--- src/rtl/packet_splitter_if.sv ---
// -----------------------------------------------------------------------------
// packet_splitter_if
//   Bundles the packet-side and flit-side handshakes of packet_splitter.
//   slave  : the splitter's view (accepts packets, drives flits)
//   master : the environment's view (core offering packets, NoC sinking flits)
// Signals
//   pkt_valid/pkt_ready     packet handshake
//   pkt_data                PAYLOAD-bit packet payload
//   node_start/node_dest    routing fields, NODE_W bits each
//   packet_id_in/_out       caller-supplied id / id actually assigned on accept
//   flit_valid/flit_ready   flit handshake
//   flit_out                {valid_bit, node_dest, data, packet_id, node_start, byte_index}
// -----------------------------------------------------------------------------
interface packet_splitter_if #(
    parameter int NODE_COUNT      = 8,
    parameter int PACKET_ID_WIDTH = 5,
    parameter int PAYLOAD         = 32,
    parameter int FLIT_PAYLOAD    = 8
);
    localparam int NODE_W     = $clog2(NODE_COUNT);
    localparam int ID_W       = PACKET_ID_WIDTH;
    localparam int FLIT_COUNT = (PAYLOAD + FLIT_PAYLOAD - 1) / FLIT_PAYLOAD;
    localparam int IDX_W      = (FLIT_COUNT > 1) ? $clog2(FLIT_COUNT) : 1;
    localparam int FLIT_WIDTH = 1 + NODE_W + FLIT_PAYLOAD + ID_W + NODE_W + IDX_W;

    logic                  pkt_valid;
    logic                  pkt_ready;
    logic [PAYLOAD-1:0]    pkt_data;
    logic [NODE_W-1:0]     node_start;
    logic [NODE_W-1:0]     node_dest;
    logic [ID_W-1:0]       packet_id_in;
    logic [ID_W-1:0]       packet_id_out;
    logic                  flit_valid;
    logic                  flit_ready;
    logic [FLIT_WIDTH-1:0] flit_out;

    modport slave (
        input  pkt_valid, pkt_data, node_start, node_dest, packet_id_in, flit_ready,
        output pkt_ready, packet_id_out, flit_valid, flit_out
    );

    modport master (
        output pkt_valid, pkt_data, node_start, node_dest, packet_id_in, flit_ready,
        input  pkt_ready, packet_id_out, flit_valid, flit_out
    );
endinterface

--- src/rtl/packet_splitter.sv ---
// -----------------------------------------------------------------------------
// packet_splitter
//   Queues up to QUEUE_DEPTH whole packets and serialises each into FLIT_COUNT
//   flits (MSB slice first), one per cycle, onto a NoC injection port.
// Ports
//   clk    clock
//   rst_n  async active-low reset
//   ce     clock enable; low freezes all state and handshakes
//   busy   queue non-empty or flit in flight
//   bus    packet_splitter_if.slave (packet in, flit out)
// Configuration
//   SPLITTER_AUTO_ID_EN  defined: ids come from an internal wrapping counter
//                        undefined: ids pass through from packet_id_in
// -----------------------------------------------------------------------------
module packet_splitter #(
    parameter int NODE_COUNT      = 8,
    parameter int PACKET_ID_WIDTH = 5,
    parameter int PAYLOAD         = 32,
    parameter int FLIT_PAYLOAD    = 8,
    parameter int QUEUE_DEPTH     = 4
) (
    input  logic                clk,
    input  logic                rst_n,
    input  logic                ce,
    output logic                busy,
    packet_splitter_if.slave    bus
);
    localparam int NODE_W     = $clog2(NODE_COUNT);
    localparam int ID_W       = PACKET_ID_WIDTH;
    localparam int FLIT_COUNT = (PAYLOAD + FLIT_PAYLOAD - 1) / FLIT_PAYLOAD;
    localparam int IDX_W      = (FLIT_COUNT > 1) ? $clog2(FLIT_COUNT) : 1;
    localparam int FLIT_W     = 1 + NODE_W + FLIT_PAYLOAD + ID_W + NODE_W + IDX_W;
    localparam int PAD_W      = FLIT_COUNT * FLIT_PAYLOAD;
    localparam int PTR_W      = $clog2(QUEUE_DEPTH);
    localparam int CNT_W      = PTR_W + 1;
    localparam logic [IDX_W-1:0] LAST_IDX = IDX_W'(FLIT_COUNT - 1);

    typedef enum logic {IDLE, SEND} state_t;

    // Packet queue storage. The head entry stays resident until its last flit
    // is sent, so flits are always sliced straight out of the queue.
    logic [PAYLOAD-1:0] pay_mem   [QUEUE_DEPTH];
    logic [NODE_W-1:0]  start_mem [QUEUE_DEPTH];
    logic [NODE_W-1:0]  dest_mem  [QUEUE_DEPTH];
    logic [ID_W-1:0]    id_mem    [QUEUE_DEPTH];

    logic [PTR_W-1:0]  wr_q, wr_d, rd_q, rd_d;
    logic [CNT_W-1:0]  cnt_q, cnt_d;
    state_t            state_q, state_d;
    logic [IDX_W-1:0]  idx_q, idx_d;
    logic              fv_q, fv_d;
    logic [FLIT_W-1:0] fo_q, fo_d;

    logic              full, push, pop, xfer;
    logic [ID_W-1:0]   acc_id;

    assign full = (cnt_q == CNT_W'(QUEUE_DEPTH));
    assign push = ce && bus.pkt_valid && !full;
    assign xfer = ce && fv_q && bus.flit_ready;

`ifdef SPLITTER_AUTO_ID_EN
    logic [ID_W-1:0] id_q;
    logic            unused_id_in;

    assign unused_id_in = ^bus.packet_id_in;
    assign acc_id       = id_q;

    always_ff @(posedge clk or negedge rst_n) begin
        if (!rst_n)    id_q <= '0;
        else if (push) id_q <= id_q + 1'b1;
    end
`else
    assign acc_id = bus.packet_id_in;
`endif

    always_ff @(posedge clk) begin
        if (push) begin
            pay_mem[wr_q]   <= bus.pkt_data;
            start_mem[wr_q] <= bus.node_start;
            dest_mem[wr_q]  <= bus.node_dest;
            id_mem[wr_q]    <= acc_id;
        end
    end

    // Build flit k of queue entry p; a short final slice is zero-padded low.
    function automatic logic [FLIT_W-1:0] make_flit(input logic [PTR_W-1:0] p,
                                                    input logic [IDX_W-1:0] k);
        logic [PAD_W-1:0]        padded;
        logic [FLIT_PAYLOAD-1:0] slice;
        padded                   = '0;
        padded[PAD_W-1 -: PAYLOAD] = pay_mem[p];
        slice = FLIT_PAYLOAD'(padded >> ((FLIT_COUNT - 1 - int'(k)) * FLIT_PAYLOAD));
        return {1'b1, dest_mem[p], slice, id_mem[p], start_mem[p], k};
    endfunction

    always_comb begin
        state_d = state_q;
        idx_d   = idx_q;
        fv_d    = fv_q;
        fo_d    = fo_q;
        rd_d    = rd_q;
        pop     = 1'b0;
        unique case (state_q)
            IDLE: begin
                if (ce && cnt_q != '0) begin
                    idx_d   = '0;
                    fv_d    = 1'b1;
                    fo_d    = make_flit(rd_q, '0);
                    state_d = SEND;
                end
            end
            SEND: begin
                if (xfer) begin
                    if (idx_q != LAST_IDX) begin
                        idx_d = idx_q + 1'b1;
                        fo_d  = make_flit(rd_q, idx_q + 1'b1);
                    end else begin
                        pop  = 1'b1;
                        rd_d = rd_q + 1'b1;
                        // Only entries already queued before this edge can chain
                        // without a bubble; a push landing now waits for IDLE.
                        if (cnt_q > CNT_W'(1)) begin
                            idx_d = '0;
                            fo_d  = make_flit(rd_q + 1'b1, '0);
                        end else begin
                            idx_d   = '0;
                            fv_d    = 1'b0;
                            fo_d    = '0;
                            state_d = IDLE;
                        end
                    end
                end
            end
            default: state_d = IDLE;
        endcase
    end

    always_comb begin
        wr_d  = push ? wr_q + 1'b1 : wr_q;
        cnt_d = cnt_q;
        unique case ({push, pop})
            2'b10:   cnt_d = cnt_q + 1'b1;
            2'b01:   cnt_d = cnt_q - 1'b1;
            default: cnt_d = cnt_q;
        endcase
    end

    always_ff @(posedge clk or negedge rst_n) begin
        if (!rst_n) begin
            wr_q    <= '0;
            rd_q    <= '0;
            cnt_q   <= '0;
            state_q <= IDLE;
            idx_q   <= '0;
            fv_q    <= 1'b0;
            fo_q    <= '0;
        end else begin
            wr_q    <= wr_d;
            rd_q    <= rd_d;
            cnt_q   <= cnt_d;
            state_q <= state_d;
            idx_q   <= idx_d;
            fv_q    <= fv_d;
            fo_q    <= fo_d;
        end
    end

    assign bus.pkt_ready     = !full;
    assign bus.packet_id_out = acc_id;
    assign bus.flit_valid    = fv_q;
    assign bus.flit_out      = fo_q;
    assign busy              = (cnt_q != '0) || fv_q;
endmodule

--- src/flat_wrapper.sv ---
// flat-port wrapper written by rule: the top's interface ports become plain ports
module packet_splitter_flat 
#(
    parameter int NODE_COUNT      = 8,
    parameter int PACKET_ID_WIDTH = 5,
    parameter int PAYLOAD         = 32,
    parameter int FLIT_PAYLOAD    = 8,
    parameter int QUEUE_DEPTH     = 4
)
  (clk, rst_n, ce, busy, bus_pkt_valid, bus_pkt_data, bus_node_start, bus_node_dest, bus_packet_id_in, bus_flit_ready, bus_pkt_ready, bus_packet_id_out, bus_flit_valid, bus_flit_out);
  packet_splitter_if #(.NODE_COUNT(NODE_COUNT), .PACKET_ID_WIDTH(PACKET_ID_WIDTH), .PAYLOAD(PAYLOAD), .FLIT_PAYLOAD(FLIT_PAYLOAD)) bus_i ();
  input  logic clk;
  input  logic rst_n;
  input  logic ce;
  output logic busy;
  input wire logic [$bits(bus_i.pkt_valid)-1:0] bus_pkt_valid;
  input wire logic [$bits(bus_i.pkt_data)-1:0] bus_pkt_data;
  input wire logic [$bits(bus_i.node_start)-1:0] bus_node_start;
  input wire logic [$bits(bus_i.node_dest)-1:0] bus_node_dest;
  input wire logic [$bits(bus_i.packet_id_in)-1:0] bus_packet_id_in;
  input wire logic [$bits(bus_i.flit_ready)-1:0] bus_flit_ready;
  output wire logic [$bits(bus_i.pkt_ready)-1:0] bus_pkt_ready;
  output wire logic [$bits(bus_i.packet_id_out)-1:0] bus_packet_id_out;
  output wire logic [$bits(bus_i.flit_valid)-1:0] bus_flit_valid;
  output wire logic [$bits(bus_i.flit_out)-1:0] bus_flit_out;
  assign bus_i.pkt_valid = bus_pkt_valid;
  assign bus_i.pkt_data = bus_pkt_data;
  assign bus_i.node_start = bus_node_start;
  assign bus_i.node_dest = bus_node_dest;
  assign bus_i.packet_id_in = bus_packet_id_in;
  assign bus_i.flit_ready = bus_flit_ready;
  assign bus_pkt_ready = bus_i.pkt_ready;
  assign bus_packet_id_out = bus_i.packet_id_out;
  assign bus_flit_valid = bus_i.flit_valid;
  assign bus_flit_out = bus_i.flit_out;
  packet_splitter #(.NODE_COUNT(NODE_COUNT), .PACKET_ID_WIDTH(PACKET_ID_WIDTH), .PAYLOAD(PAYLOAD), .FLIT_PAYLOAD(FLIT_PAYLOAD), .QUEUE_DEPTH(QUEUE_DEPTH)) u_core (.clk(clk), .rst_n(rst_n), .ce(ce), .busy(busy), .bus(bus_i));
endmodule
--- config.mk ---
export PLATFORM = ihp-sg13g2
export DESIGN_NAME = packet_splitter_flat
export DESIGN_NICKNAME = d
export VERILOG_FILES = /design/src/rtl/packet_splitter_if.sv /design/src/rtl/packet_splitter.sv /design/src/flat_wrapper.sv
export SDC_FILE = /design/constraint.sdc
export NUM_CORES = 1
export LEC_CHECK = 0
export BUFFER_PORTS_ARGS = -buffer_cell sg13g2_buf_2
export CORE_UTILIZATION = 60
export DETAILED_ROUTE_END_ITERATION = 16
export PLACE_DENSITY = 0.84
export SYNTH_ARGS = -nofsm -noshare
export SYNTH_HDL_FRONTEND = slang
export SYNTH_SLANG_ARGS = --single-unit
export TNS_END_PERCENT = 30
--- constraint.sdc ---
create_clock -name clk -period 1.3 [get_ports clk]
set_input_delay 0.13 -clock clk [delete_from_list [all_inputs] [get_ports clk]]
set_output_delay 0.13 -clock clk [all_outputs]
set_load 0.03 [all_outputs]
==> summary.txt, run 1 <==
Setup path
  – CP startpoint kind: register
  – Class of the most critical setup path: register to register
  – Worst EP arrival: roughly 1.4 ns
  – Critical Path RT: 1.47 ns
  – CP endpoint kind: register
  – Crit-path max FO: 8

Clocking
  – Worst-Skew Late Latency: around 0.30 ns
  – Clk sinks: around 200
  – Clk slew on worst S/H paths: 0.03 ns
  – CTS tree: built
  – H-tree Lvls: 2
  – # hold bufs at CTS: 0
  – CTS max path bufs: 3
  – Root Buffer Master: buf_8
  – Post CTS Setup Buffer Count: 0
  – CTS Buf Count: 31

STA
  – Final setup viols: 0
  – Worst Clk Skew: between 0.004 and 0.005 ns
  – Max Freq: ~820 MHz
  – Tmin final: about 1.2 ns
  – Total negative slack: 0 ns
  – RSZ-0062 raised after global routing: no
  – Final Max Slew Viols: 0
  – Final Hold Fails: 0
  – Slew headroom: 0.896
  – Worst slew pin tran: between 0.2 and 0.3 ns
  – Hold WS: between 0.04 and 0.05 ns
  – Max-fanout violation count: 0
  – Final period util: 0.936
  – Setup slack after layout: approximately 0.084 ns

Yosys
  – Sequential area share after synthesis: 0.548
  – Unique cell type count in the Yosys netlist: 34
  – Synth Instances: a little under 700
  – Mapped Area: 0.0182 mm²
  – Yosys warning count: 1
  – Synthesis-stage register bit count: 203
  – Mean Syn Cell Area: about 27 µm²
  – Synth Flop Type: dfrbpq_1

Worst hold path
  – Min-delay worst type: input pin to register

Route
  – DRT Pass-1 Iters: 4
  – Metal3 routed WL: 13200 µm
  – Wire length on Metal2: between 15000 and 20000 µm
  – # DRC: 0
  – DRT antenna net count: 0
  – Routed wire length: slightly above 30000 µm
  – Drt first-iter violations: approximately 270
  – Vias per inst: between 6 and 7
  – Vias: about 6000
  – DR WL/cell: around 30 µm
  – Detail Route Metal4 WL: a little under 1000 µm

Cells and area
  – Design area: between 0.02 and 0.025 mm²
  – Final Util: 0.726
  – Antenna cells: 0
  – Share of cells above drive strength 1: 0.169
  – Final non-filler cell total: about 990
  – Seq. cell area: ~0.0099 mm²
  – NumNets Final: approximately 1000
  – Area Overhead vs Synth: 17.9%
  – FILL cells: 1154
  – Area of the multi-input gates: slightly above 0.007 mm²

Die
  – Die area: between 0.04 and 0.05 mm²
  – Well tap count: 0
  – Die W: approximately 210 µm
  – I/O pin count: 78
  – Placeable Area: 0.0295 mm²
  – Rows: 45
  – Initial core utilization: 0.616
  – Die Y-Extent: between 200 and 250 µm

Pwr
  – PwrDens: around 1200 mW/mm²
  – Total Power: approximately 27 mW
  – Peak VDD IR: 11.6 mV
  – Logic gate share of total power: 0.277
  – Switching share of power: 0.229
  – Switching power of the nets: 6.12 mW
  – Internal power: about 21 mW
  – Sequential share of power: 0.525
  – Pleak: 684 nW
  – Clock share of power: 0.198

Run status
  – Status: complete, no violations

Job
  – Max Cap Viol: 0

Global route
  – Vias in the first global route: roughly 6500
  – Antenna violations before repair: 0
  – All-Layer GR Usage: 0.0914
  – First-pass GRT wire length: 46800 µm
  – Largest net degree at the start of global routing: 9
  – Gr ovfl total: 0

Place
  – Count of input and output buffers: between 70 and 80
  – Post-DP HPWL: approximately 23000 µm
  – Dpl cell area: between 0.015 and 0.02 mm²
  – Dpl cells: 958
  – GPL Wtd Cong: just over 0.5
  – Dpl ws: between 0.002 and 0.003 ns
## critical path, cell delays in order (launching register included)
cell      delay (ns)
dfrbpq_1        0.22
nor3_1          0.23
o21ai_1         0.11
nand2_1         0.13
buf_1           0.22
nand2_1         0.10
a22oi_1         0.08
## cell type report
| type | instances | share of cell area |
|---|---|---|
| Clock buffer | 34 | 0.0670 |
| Inverter | 7 | 0.00178 |
| Multi-Input combinational cell | 406 | 0.329 |
| Sequential cell | 203 | 0.465 |
| Tie cell | 172 | 0.0583 |
| Timing Repair Buffer | 170 | 0.0790 |
## state kept, by name, summed over array words and instances (netlist names)
register,count
u_core.wr_q,2
u_core.rd_q,2
u_core.state_q,1
u_core.bus.flit_valid,1
u_core.cnt_q,3
u_core.pay_mem,128
u_core.bus.flit_out,22
u_core.id_mem,20
u_core.dest_mem,12
u_core.start_mem,12
## cells in the final DEF, fill, tap and decap left out, drive strengths merged, types with 8 or more instances in the layout
master,count
o21ai,32
nand3,15
buf,204
nand2,36
dfrbpq,203
nand3b,8
a22oi,16
mux2,190
tiehi,172
nor2b,9
mux4,52
## cell families after synthesis
group                  synth area share
AO/OA/AOI/OAI                    0.0349
flip-flops                        0.548
multiplexers                      0.299
other                          0.000400
XOR/XNOR                        0.00639
buffers and inverters            0.0648
AND/OR/NAND/NOR                  0.0467
## Yosys cell counts, drive strengths merged (8+ instances only)
cell	instances	area, µm²
dfrbpq	203	9940
mux2	190	3450
buf	60	1140
mux4	52	1980
nand2	36	269
o21ai	32	290
a22oi	16	174
nand3	15	136
nor2b	9	85.3
nand3b	8	102
## power groups by stage
stage / logic [mW] / registers [mW] / clock network, mW
floorplan: 5.95 / 13.8 / 0
global placement: 7.17 / 14.0 / 0
detailed placement: 7.34 / 14.1 / 0
CTS: 7.41 / 14.1 / 5.32
global route: 7.97 / 14.3 / 5.53
finish: 7.42 / 14.0 / 5.29
## path summary, 6_finish.rpt
check                                                        start                                  end  slack (ns)  cells after the start
worst max-delay path                   u_core.cnt_q[1]$_DFFE_PN0P_  u_core.bus.flit_out[12]$_DFFE_PN0P_        0.08                      6
worst min-delay path                              bus_pkt_data[10]      u_core.pay_mem[1][10]$_DFFE_PP_        0.04                      2
worst max register to register         u_core.cnt_q[1]$_DFFE_PN0P_  u_core.bus.flit_out[12]$_DFFE_PN0P_        0.08                      6
worst min register to register  u_core.bus.flit_out[4]$_DFFE_PN0P_   u_core.bus.flit_out[4]$_DFFE_PN0P_        0.28                      2
max in group asynchronous                                    rst_n  u_core.bus.flit_out[16]$_DFFE_PN0P_        0.89                      2
min in group asynchronous                                    rst_n           u_core.wr_q[1]$_DFFE_PN0P_        0.08                      1
## repair_timing
action | 4_1_cts | 5_1_grt
hold endpoints to repair | 0 | 0
resized for setup | 1 | 9
pin swaps | 0 | 1
endpoints found under the setup margin | 1 | 12
## per-layer routing
metal   share of wire  vias up  global-route usage
Metal1              -     3193                   -
Metal2           0.53     2713               0.228
Metal3           0.44      123               0.145
Metal4          0.032        0             0.00171
Metal5              0        -                   0
No activity file was read; power rests on OpenSTA's default activity.
==> run 2, diff against run 1 <==
--- a/config.mk
+++ b/config.mk
@@ -6,6 +6,7 @@
 export NUM_CORES = 1
 export LEC_CHECK = 0
 export BUFFER_PORTS_ARGS = -buffer_cell sg13g2_buf_2
+export CORE_ASPECT_RATIO = 0.9
 export CORE_UTILIZATION = 60
 export DETAILED_ROUTE_END_ITERATION = 16
 export PLACE_DENSITY = 0.84
==> summary.txt, run 2 (synthesis results as in run 1) <==
Run status
  – Status: complete, no violations

Die
  – Die W: 218 µm (+4.5%)
  – Well tap count: 0 (unchanged)
  – Die Y-Extent: 200 µm (-4.3%)
  – Die area: 0.0437 mm² (about the same)
  – Initial core utilization: 0.611 (-0.00519)
  – Rows: 43 (-4.4%)
  – I/O pin count: 78 (unchanged)
  – Placeable Area: 0.0297 mm² (+0.85%)

Cells and area
  – Antenna cells: 0 (unchanged)
  – Most common cell after layout, fill and taps aside: dfrbpq_1
  – Share of cells above drive strength 1: 0.175 (+0.00605)
  – Number of flip-flops in the largest register: 128 (unchanged)
  – Commonest non-fill, non-tap cells in the layout: dfrbpq_1, mux2_1, tiehi, buf_2, mux4_1
  – Design area: 0.0215 mm² (+0.25%)
  – Area Overhead vs Synth: 18.2%
  – Most flops, register: u_core.pay_mem
  – NumNets Final: 1039 (unchanged)

Setup path
  – Worst EP arrival: 1.42 ns (+0.03 ns)
  – Setup crit end: u_core.bus.flit_out[10]$_DFFE_PN0P_
  – Worst setup path start: u_core.bus.flit_out[0]$_DFFE_PN0P_
  – Class of the most critical setup path: register to register
  – Critical Path RT: 1.47 ns (about the same)
  – Reg2Reg Depth: 6 (unchanged)
  – R2R Setup Slk: 0.05 ns (-0.03 ns)
  – Worst-path cell chain: buf_4 -> mux4_1 -> nand3b_1 -> nand3_1 -> nor4_2 -> o21ai_1
  – CP startpoint kind: register
  – CP endpoint kind: register
  – Buf+Inv Stages, Crit Path: 1 (unchanged)
  – Slowest stage cell, crit path: dfrbpq_1
  – Worst R2R End: u_core.bus.flit_out[10]$_DFFE_PN0P_
  – Reg-to-reg startpoint: u_core.bus.flit_out[0]$_DFFE_PN0P_
  – Stages on worst setup path: 6 (unchanged)
  – CP delay by family, top: simple AND/OR/NAND/NOR gates
  – Crit-path max FO: 7 (-1)
  – Worst path max stage delay: 0.26 ns (+0.03 ns)

STA
  – Slew headroom: 0.882 (-0.0143)
  – Max-fanout violation count: 0 (unchanged)
  – RSZ-0062 raised after global routing: yes
  – Max Freq: 801 MHz (-2.6%)
  – Worst Clk Skew: 0.00687 ns (+0.00226 ns)
  – Final setup viols: 0 (unchanged)
  – Final Hold Fails: 0 (unchanged)
  – Final Max Slew Viols: 0 (unchanged)
  – Tmin final: 1.25 ns (+0.0319 ns)
  – Final period util: 0.960 (+0.0245)
  – Setup slack after layout: 0.0518 ns (-0.0319 ns)
  – Worst slew pin tran: 0.295 ns (+0.0358 ns)

Place
  – Post-DP HPWL: 23400 µm (+0.43%)
  – Dpl ws: -0.0133 ns (-0.0160 ns)
  – Dpl cell area: 0.0199 mm² (+0.11%)
  – GPL Wtd Cong: 0.486 (-5.6%)
  – Count of input and output buffers: 77 (unchanged)

Clocking
  – CTS max path bufs: 3 (unchanged)
  – Root Buffer Master: buf_8
  – # hold bufs at CTS: 0 (unchanged)
  – Worst-Skew Late Latency: 0.30 ns (about the same)
  – CTS tree: built
  – Clk slew on worst S/H paths: 0.03 ns (about the same)
  – CTS Buf Count: 31 (unchanged)
  – H-tree Lvls: 2 (unchanged)
  – Clk sinks: 203 (unchanged)

Global route
  – All-Layer GR Usage: 0.0938 (+0.00245)
  – Largest net degree at the start of global routing: 9 (unchanged)
  – First-pass GRT wire length: 47500 µm (+1.5%)
  – Gr ovfl total: 0 (unchanged)
  – Antenna violations before repair: 0 (unchanged)
  – Vias in the first global route: 6567 (+0.57%)

Route
  – Routed wire length: 30700 µm (+1.6%)
  – Vias per inst: 6.00 (-1.3%)
  – DRT Pass-1 Iters: 4 (unchanged)
  – Vias: 5951 (-1.3%)
  – DR WL/cell: 30.9 µm (+1.6%)
  – DRT antenna net count: 0 (unchanged)
  – # DRC: 0 (unchanged)
  – Drt first-iter violations: 220 (-20%)

Worst hold path
  – Min-delay worst type: input pin to asynchronous set/reset pin

Pwr
  – PwrDens: 1250 mW/mm² (-0.18%)
  – Peak VDD IR: 20.2 mV (+74%)
  – Pleak: 695 nW (+1.5%)
  – Total Power: 26.8 mW (about the same)

Job
  – Max Cap Viol: 0 (unchanged)
[run 2: repair_timing]
| item | 4_1_cts | 5_1_grt |
|---|---|---|
| resized for setup | 3 | 10 |
| cloned | 0 | 0 |
| pin swaps | 0 | 2 |
| setup buffers | 0 | 2 |
| setup endpoints to repair | 1 | 16 |
| hold endpoints to repair | 0 | 0 |
[run 2: worst register-to-register path, stage delays in order, from the launching register on]
cell	delay, ns
dfrbpq_1	0.26
buf_4	0.17
mux4_1	0.24
nand3b_1	0.06
nand3_1	0.16
nor4_2	0.15
o21ai_1	0.09
[run 2: layout make-up]
cell class                 instances  area (µm²)
fill                            1178        8260
multi-input combinational        406        7060
tie                              172        1250
inverter                           7        38.1
timing repair buffer             170        1730
clock buffer                      34        1430
sequential                       203        9950
[run 2: per-layer routing]
layer | vias to the layer above | track usage | routed length, µm
Metal3 | 80 | 0.153 | 13900
Metal4 | 0 | 0.000515 | 510
Metal5 | - | 0 | 0
Metal2 | 2686 | 0.231 | 16200
Metal1 | 3185 | - | -
[run 2: how the worst min path moves through the flow]
stage | from | end | slack, ns | cells after the start
after floorplan | rst_n | u_core.bus.flit_out[0]$_DFFE_PN0P_ | 0.23 | 0
after CTS | bus_node_dest[2] | u_core.dest_mem[1][2]$_DFFE_PP_ | 0.03 | 2
after global placement | u_core.bus.flit_out[2]$_DFFE_PN0P_ | u_core.bus.flit_out[2]$_DFFE_PN0P_ | 0.27 | 2
after global routing | bus_node_dest[2] | u_core.dest_mem[1][2]$_DFFE_PP_ | 0.02 | 2
after detailed placement | u_core.bus.flit_out[19]$_DFFE_PN0P_ | u_core.bus.flit_out[19]$_DFFE_PN0P_ | 0.28 | 2
final | rst_n | u_core.bus.flit_valid$_DFFE_PN0P_ | 0.05 | 1
[run 2: power by group]
part / total, mW / internal [mW] / switching [mW]
combinational: 7.49 / 4.52 / 2.98
sequential: 14.0 / 12.6 / 1.35
clock: 5.30 / 3.50 / 1.79
total: 26.8 / 20.7 / 6.12
[run 2: per-stage QoR]
step / std cells / TNS (ns) / hold slack, ns / utilization
2_1_floorplan: 848 / 0 / 0.227 / -
3_3_place_gp: 956 / 0 / 0.275 / 0.671
3_5_place_dp: 956 / -0.0133 / 0.276 / 0.671
4_1_cts: 990 / 0 / 0.0281 / 0.720
5_1_grt: 992 / -0.00874 / 0.0176 / 0.722
6_report: 992 / 0 / 0.0482 / 0.722
==> run 3, diff against run 2 <==
--- a/config.mk
+++ b/config.mk
@@ -5,7 +5,7 @@
 export SDC_FILE = /design/constraint.sdc
 export NUM_CORES = 1
 export LEC_CHECK = 0
-export BUFFER_PORTS_ARGS = -buffer_cell sg13g2_buf_2
+export BUFFER_PORTS_ARGS = -buffer_cell sg13g2_buf_1
 export CORE_ASPECT_RATIO = 0.9
 export CORE_UTILIZATION = 60
 export DETAILED_ROUTE_END_ITERATION = 16
==> summary.txt, run 3 (synthesis results as in run 1) <==
Run status
  – Status: complete, no violations

Pwr
  – Internal power: 20.6 mW (-0.34%)
  – PwrDens: 1260 mW/mm² (+0.60%)
  – Logic gate share of total power: 0.278 (-0.002)
  – Total Power: 26.9 mW (+0.28%)
  – Peak VDD IR: 25.2 mV (+25%)
  – Switching share of power: 0.233 (+0.00474)
  – Sequential share of power: 0.525 (+0.003)
  – Clock share of power: 0.197 (about the same)
  – Switching power of the nets: 6.27 mW (+2.4%)
  – Pleak: 695 nW (about the same)

STA
  – Worst Clk Skew: 0.00785 ns (+0.000982 ns)
  – Final setup viols: 0 (unchanged)
  – Slew headroom: 0.900 (+0.0181)
  – Final Max Slew Viols: 0 (unchanged)
  – RSZ-0062 raised after global routing: yes
  – Tmin final: 1.29 ns (+0.0448 ns)
  – Total negative slack: 0 ns (unchanged)
  – Final Hold Fails: 0 (unchanged)
  – Setup slack after layout: 0.00697 ns (-0.0448 ns)
  – Worst slew pin tran: 0.250 ns (-0.0454 ns)
  – Final period util: 0.995 (+0.0345)
  – Hold WS: 0.0634 ns (+0.0151 ns)
  – Max Freq: 773 MHz (-3.5%)
  – Max-fanout violation count: 0 (unchanged)

Global route
  – First-pass GRT wire length: 48500 µm (+2.2%)
  – Largest net degree at the start of global routing: 9 (unchanged)
  – All-Layer GR Usage: 0.0964 (+0.00254)
  – Vias in the first global route: 6708 (+2.1%)
  – Antenna violations before repair: 0 (unchanged)
  – Gr ovfl total: 0 (unchanged)

Setup path
  – Buf+Inv Stages, Crit Path: 2 (+1)
  – CP delay by family, top: simple AND/OR/NAND/NOR gates
  – Critical Path RT: 1.46 ns (about the same)
  – Top cell by count, worst path: nand3_1
  – Slowest stage cell, crit path: dfrbpq_1
  – Worst-path cell chain: buf_8 -> buf_4 -> mux2_1 -> nand3_1 -> nand3_1 -> nor4_2 -> o21ai_1
  – Worst path max stage delay: 0.22 ns (-0.04 ns)
  – Crit-path max FO: 8 (+1)
  – Worst EP arrival: 1.46 ns (+0.04 ns)
  – Class of the most critical setup path: register to register
  – CP endpoint kind: register
  – CP startpoint kind: register

Die
  – I/O pin count: 78 (unchanged)
  – Placeable Area: 0.0297 mm² (unchanged)
  – Die area: 0.0437 mm² (unchanged)
  – Well tap count: 0 (unchanged)
  – Die W: 218 µm (unchanged)
  – Rows: 43 (unchanged)
  – Initial core utilization: 0.611 (unchanged)
  – Die Y-Extent: 200 µm (unchanged)

Route
  – # DRC: 0 (unchanged)
  – DRT Pass-1 Iters: 5 (+1)
  – DR WL/cell: 31.9 µm (+3.1%)
  – Vias per inst: 6.12 (+2.1%)
  – Routed wire length: 31900 µm (+3.9%)
  – Drt first-iter violations: 291 (+32%)
  – DRT antenna net count: 0 (unchanged)
  – Vias: 6123 (+2.9%)

Cells and area
  – Commonest non-fill, non-tap cells in the layout: dfrbpq_1, mux2_1, tiehi, buf_1, mux4_1
  – Antenna cells: 0 (unchanged)
  – Design area: 0.0214 mm² (-0.32%)
  – Number of flip-flops in the largest register: 128 (unchanged)
  – NumNets Final: 1047 (+0.77%)
  – Final non-filler cell total: 1000 (+0.81%)
  – Most common cell after layout, fill and taps aside: dfrbpq_1
  – Area Overhead vs Synth: 17.8%
  – Area of the multi-input gates: 0.00706 mm² (about the same)
  – Share of cells above drive strength 1: 0.0980 (-0.0774)
  – FILL cells: 1177 (-0.085%)
  – Most flops, register: u_core.pay_mem
  – Seq. cell area: 0.00995 mm² (about the same)
  – Final Util: 0.720 (-0.00232)

Clocking
  – CTS max path bufs: 3 (unchanged)
  – # hold bufs at CTS: 0 (unchanged)
  – H-tree Lvls: 2 (unchanged)
  – CTS tree: built
  – Worst-Skew Late Latency: 0.30 ns (about the same)
  – Clk sinks: 203 (unchanged)
  – Clk slew on worst S/H paths: 0.03 ns (about the same)
  – Root Buffer Master: buf_8
  – CTS Buf Count: 31 (unchanged)

Worst hold path
  – Min-delay worst type: input pin to register

Place
  – Dpl ws: -0.0314 ns (-0.0181 ns)
  – GPL Wtd Cong: 0.482 (-0.68%)
  – Post-DP HPWL: 24400 µm (+4.2%)
  – Count of input and output buffers: 77 (unchanged)
  – Dpl cell area: 0.0199 mm² (-0.41%)
  – Dpl cells: 961 (+0.52%)

Job
  – Max Cap Viol: 0 (unchanged)
## run 3: cell types whose count changed in the layout (fill, tap and decap cells not counted), sizes merged
cell	before	now
buf	204	212
## run 3: final timing paths
check | slack, ns | depth (start not counted) | start | to
max in group asynchronous | 0.77 | 3 | rst_n | u_core.bus.flit_out[11]$_DFFE_PN0P_
hold reg to reg | 0.28 | 2 | u_core.bus.flit_out[7]$_DFFE_PN0P_ | u_core.bus.flit_out[7]$_DFFE_PN0P_
setup reg to reg | 0.007 | 7 | u_core.rd_q[1]$_DFFE_PN0P_ | u_core.bus.flit_out[10]$_DFFE_PN0P_
hold / removal | 0.06 | 2 | bus_pkt_data[23] | u_core.pay_mem[1][23]$_DFFE_PP_
min in group asynchronous | 0.20 | 1 | rst_n | u_core.bus.flit_out[2]$_DFFE_PN0P_
setup / recovery | 0.007 | 7 | u_core.rd_q[1]$_DFFE_PN0P_ | u_core.bus.flit_out[10]$_DFFE_PN0P_
## run 3: timing repair
item                                    CTS  global route
cloned                                    0             0
setup buffers                             0             5
resized for setup                         2            12
pin swaps                                 0             4
endpoints found under the setup margin    2            52
## run 3: cell type report
class,instances,area share
Sequential cell,203,0.465
Timing Repair Buffer,178,0.0779
Inverter,7,0.00178
Multi-Input combinational cell,406,0.330
Tie cell,172,0.0584
Clock buffer,34,0.0670
## run 3: power by group through the flow
| stage | Combinational [mW] | Clock, mW | Sequential [mW] |
|---|---|---|---|
| after floorplan | 5.95 | 0 | 13.8 |
| after global placement | 7.12 | 0 | 14.0 |
| after detailed placement | 7.28 | 0 | 14.2 |
| after CTS | 7.37 | 5.32 | 14.1 |
| after global routing | 7.96 | 5.53 | 14.4 |
| final | 7.46 | 5.29 | 14.1 |
## run 3: routing by layer
metal | up-vias | global-route usage | routed length, µm
Metal5 | - | 0 | 60
Metal4 | 8 | 0.00113 | 936
Metal3 | 149 | 0.155 | 14300
Metal2 | 2754 | 0.239 | 16500
Metal1 | 3212 | - | -
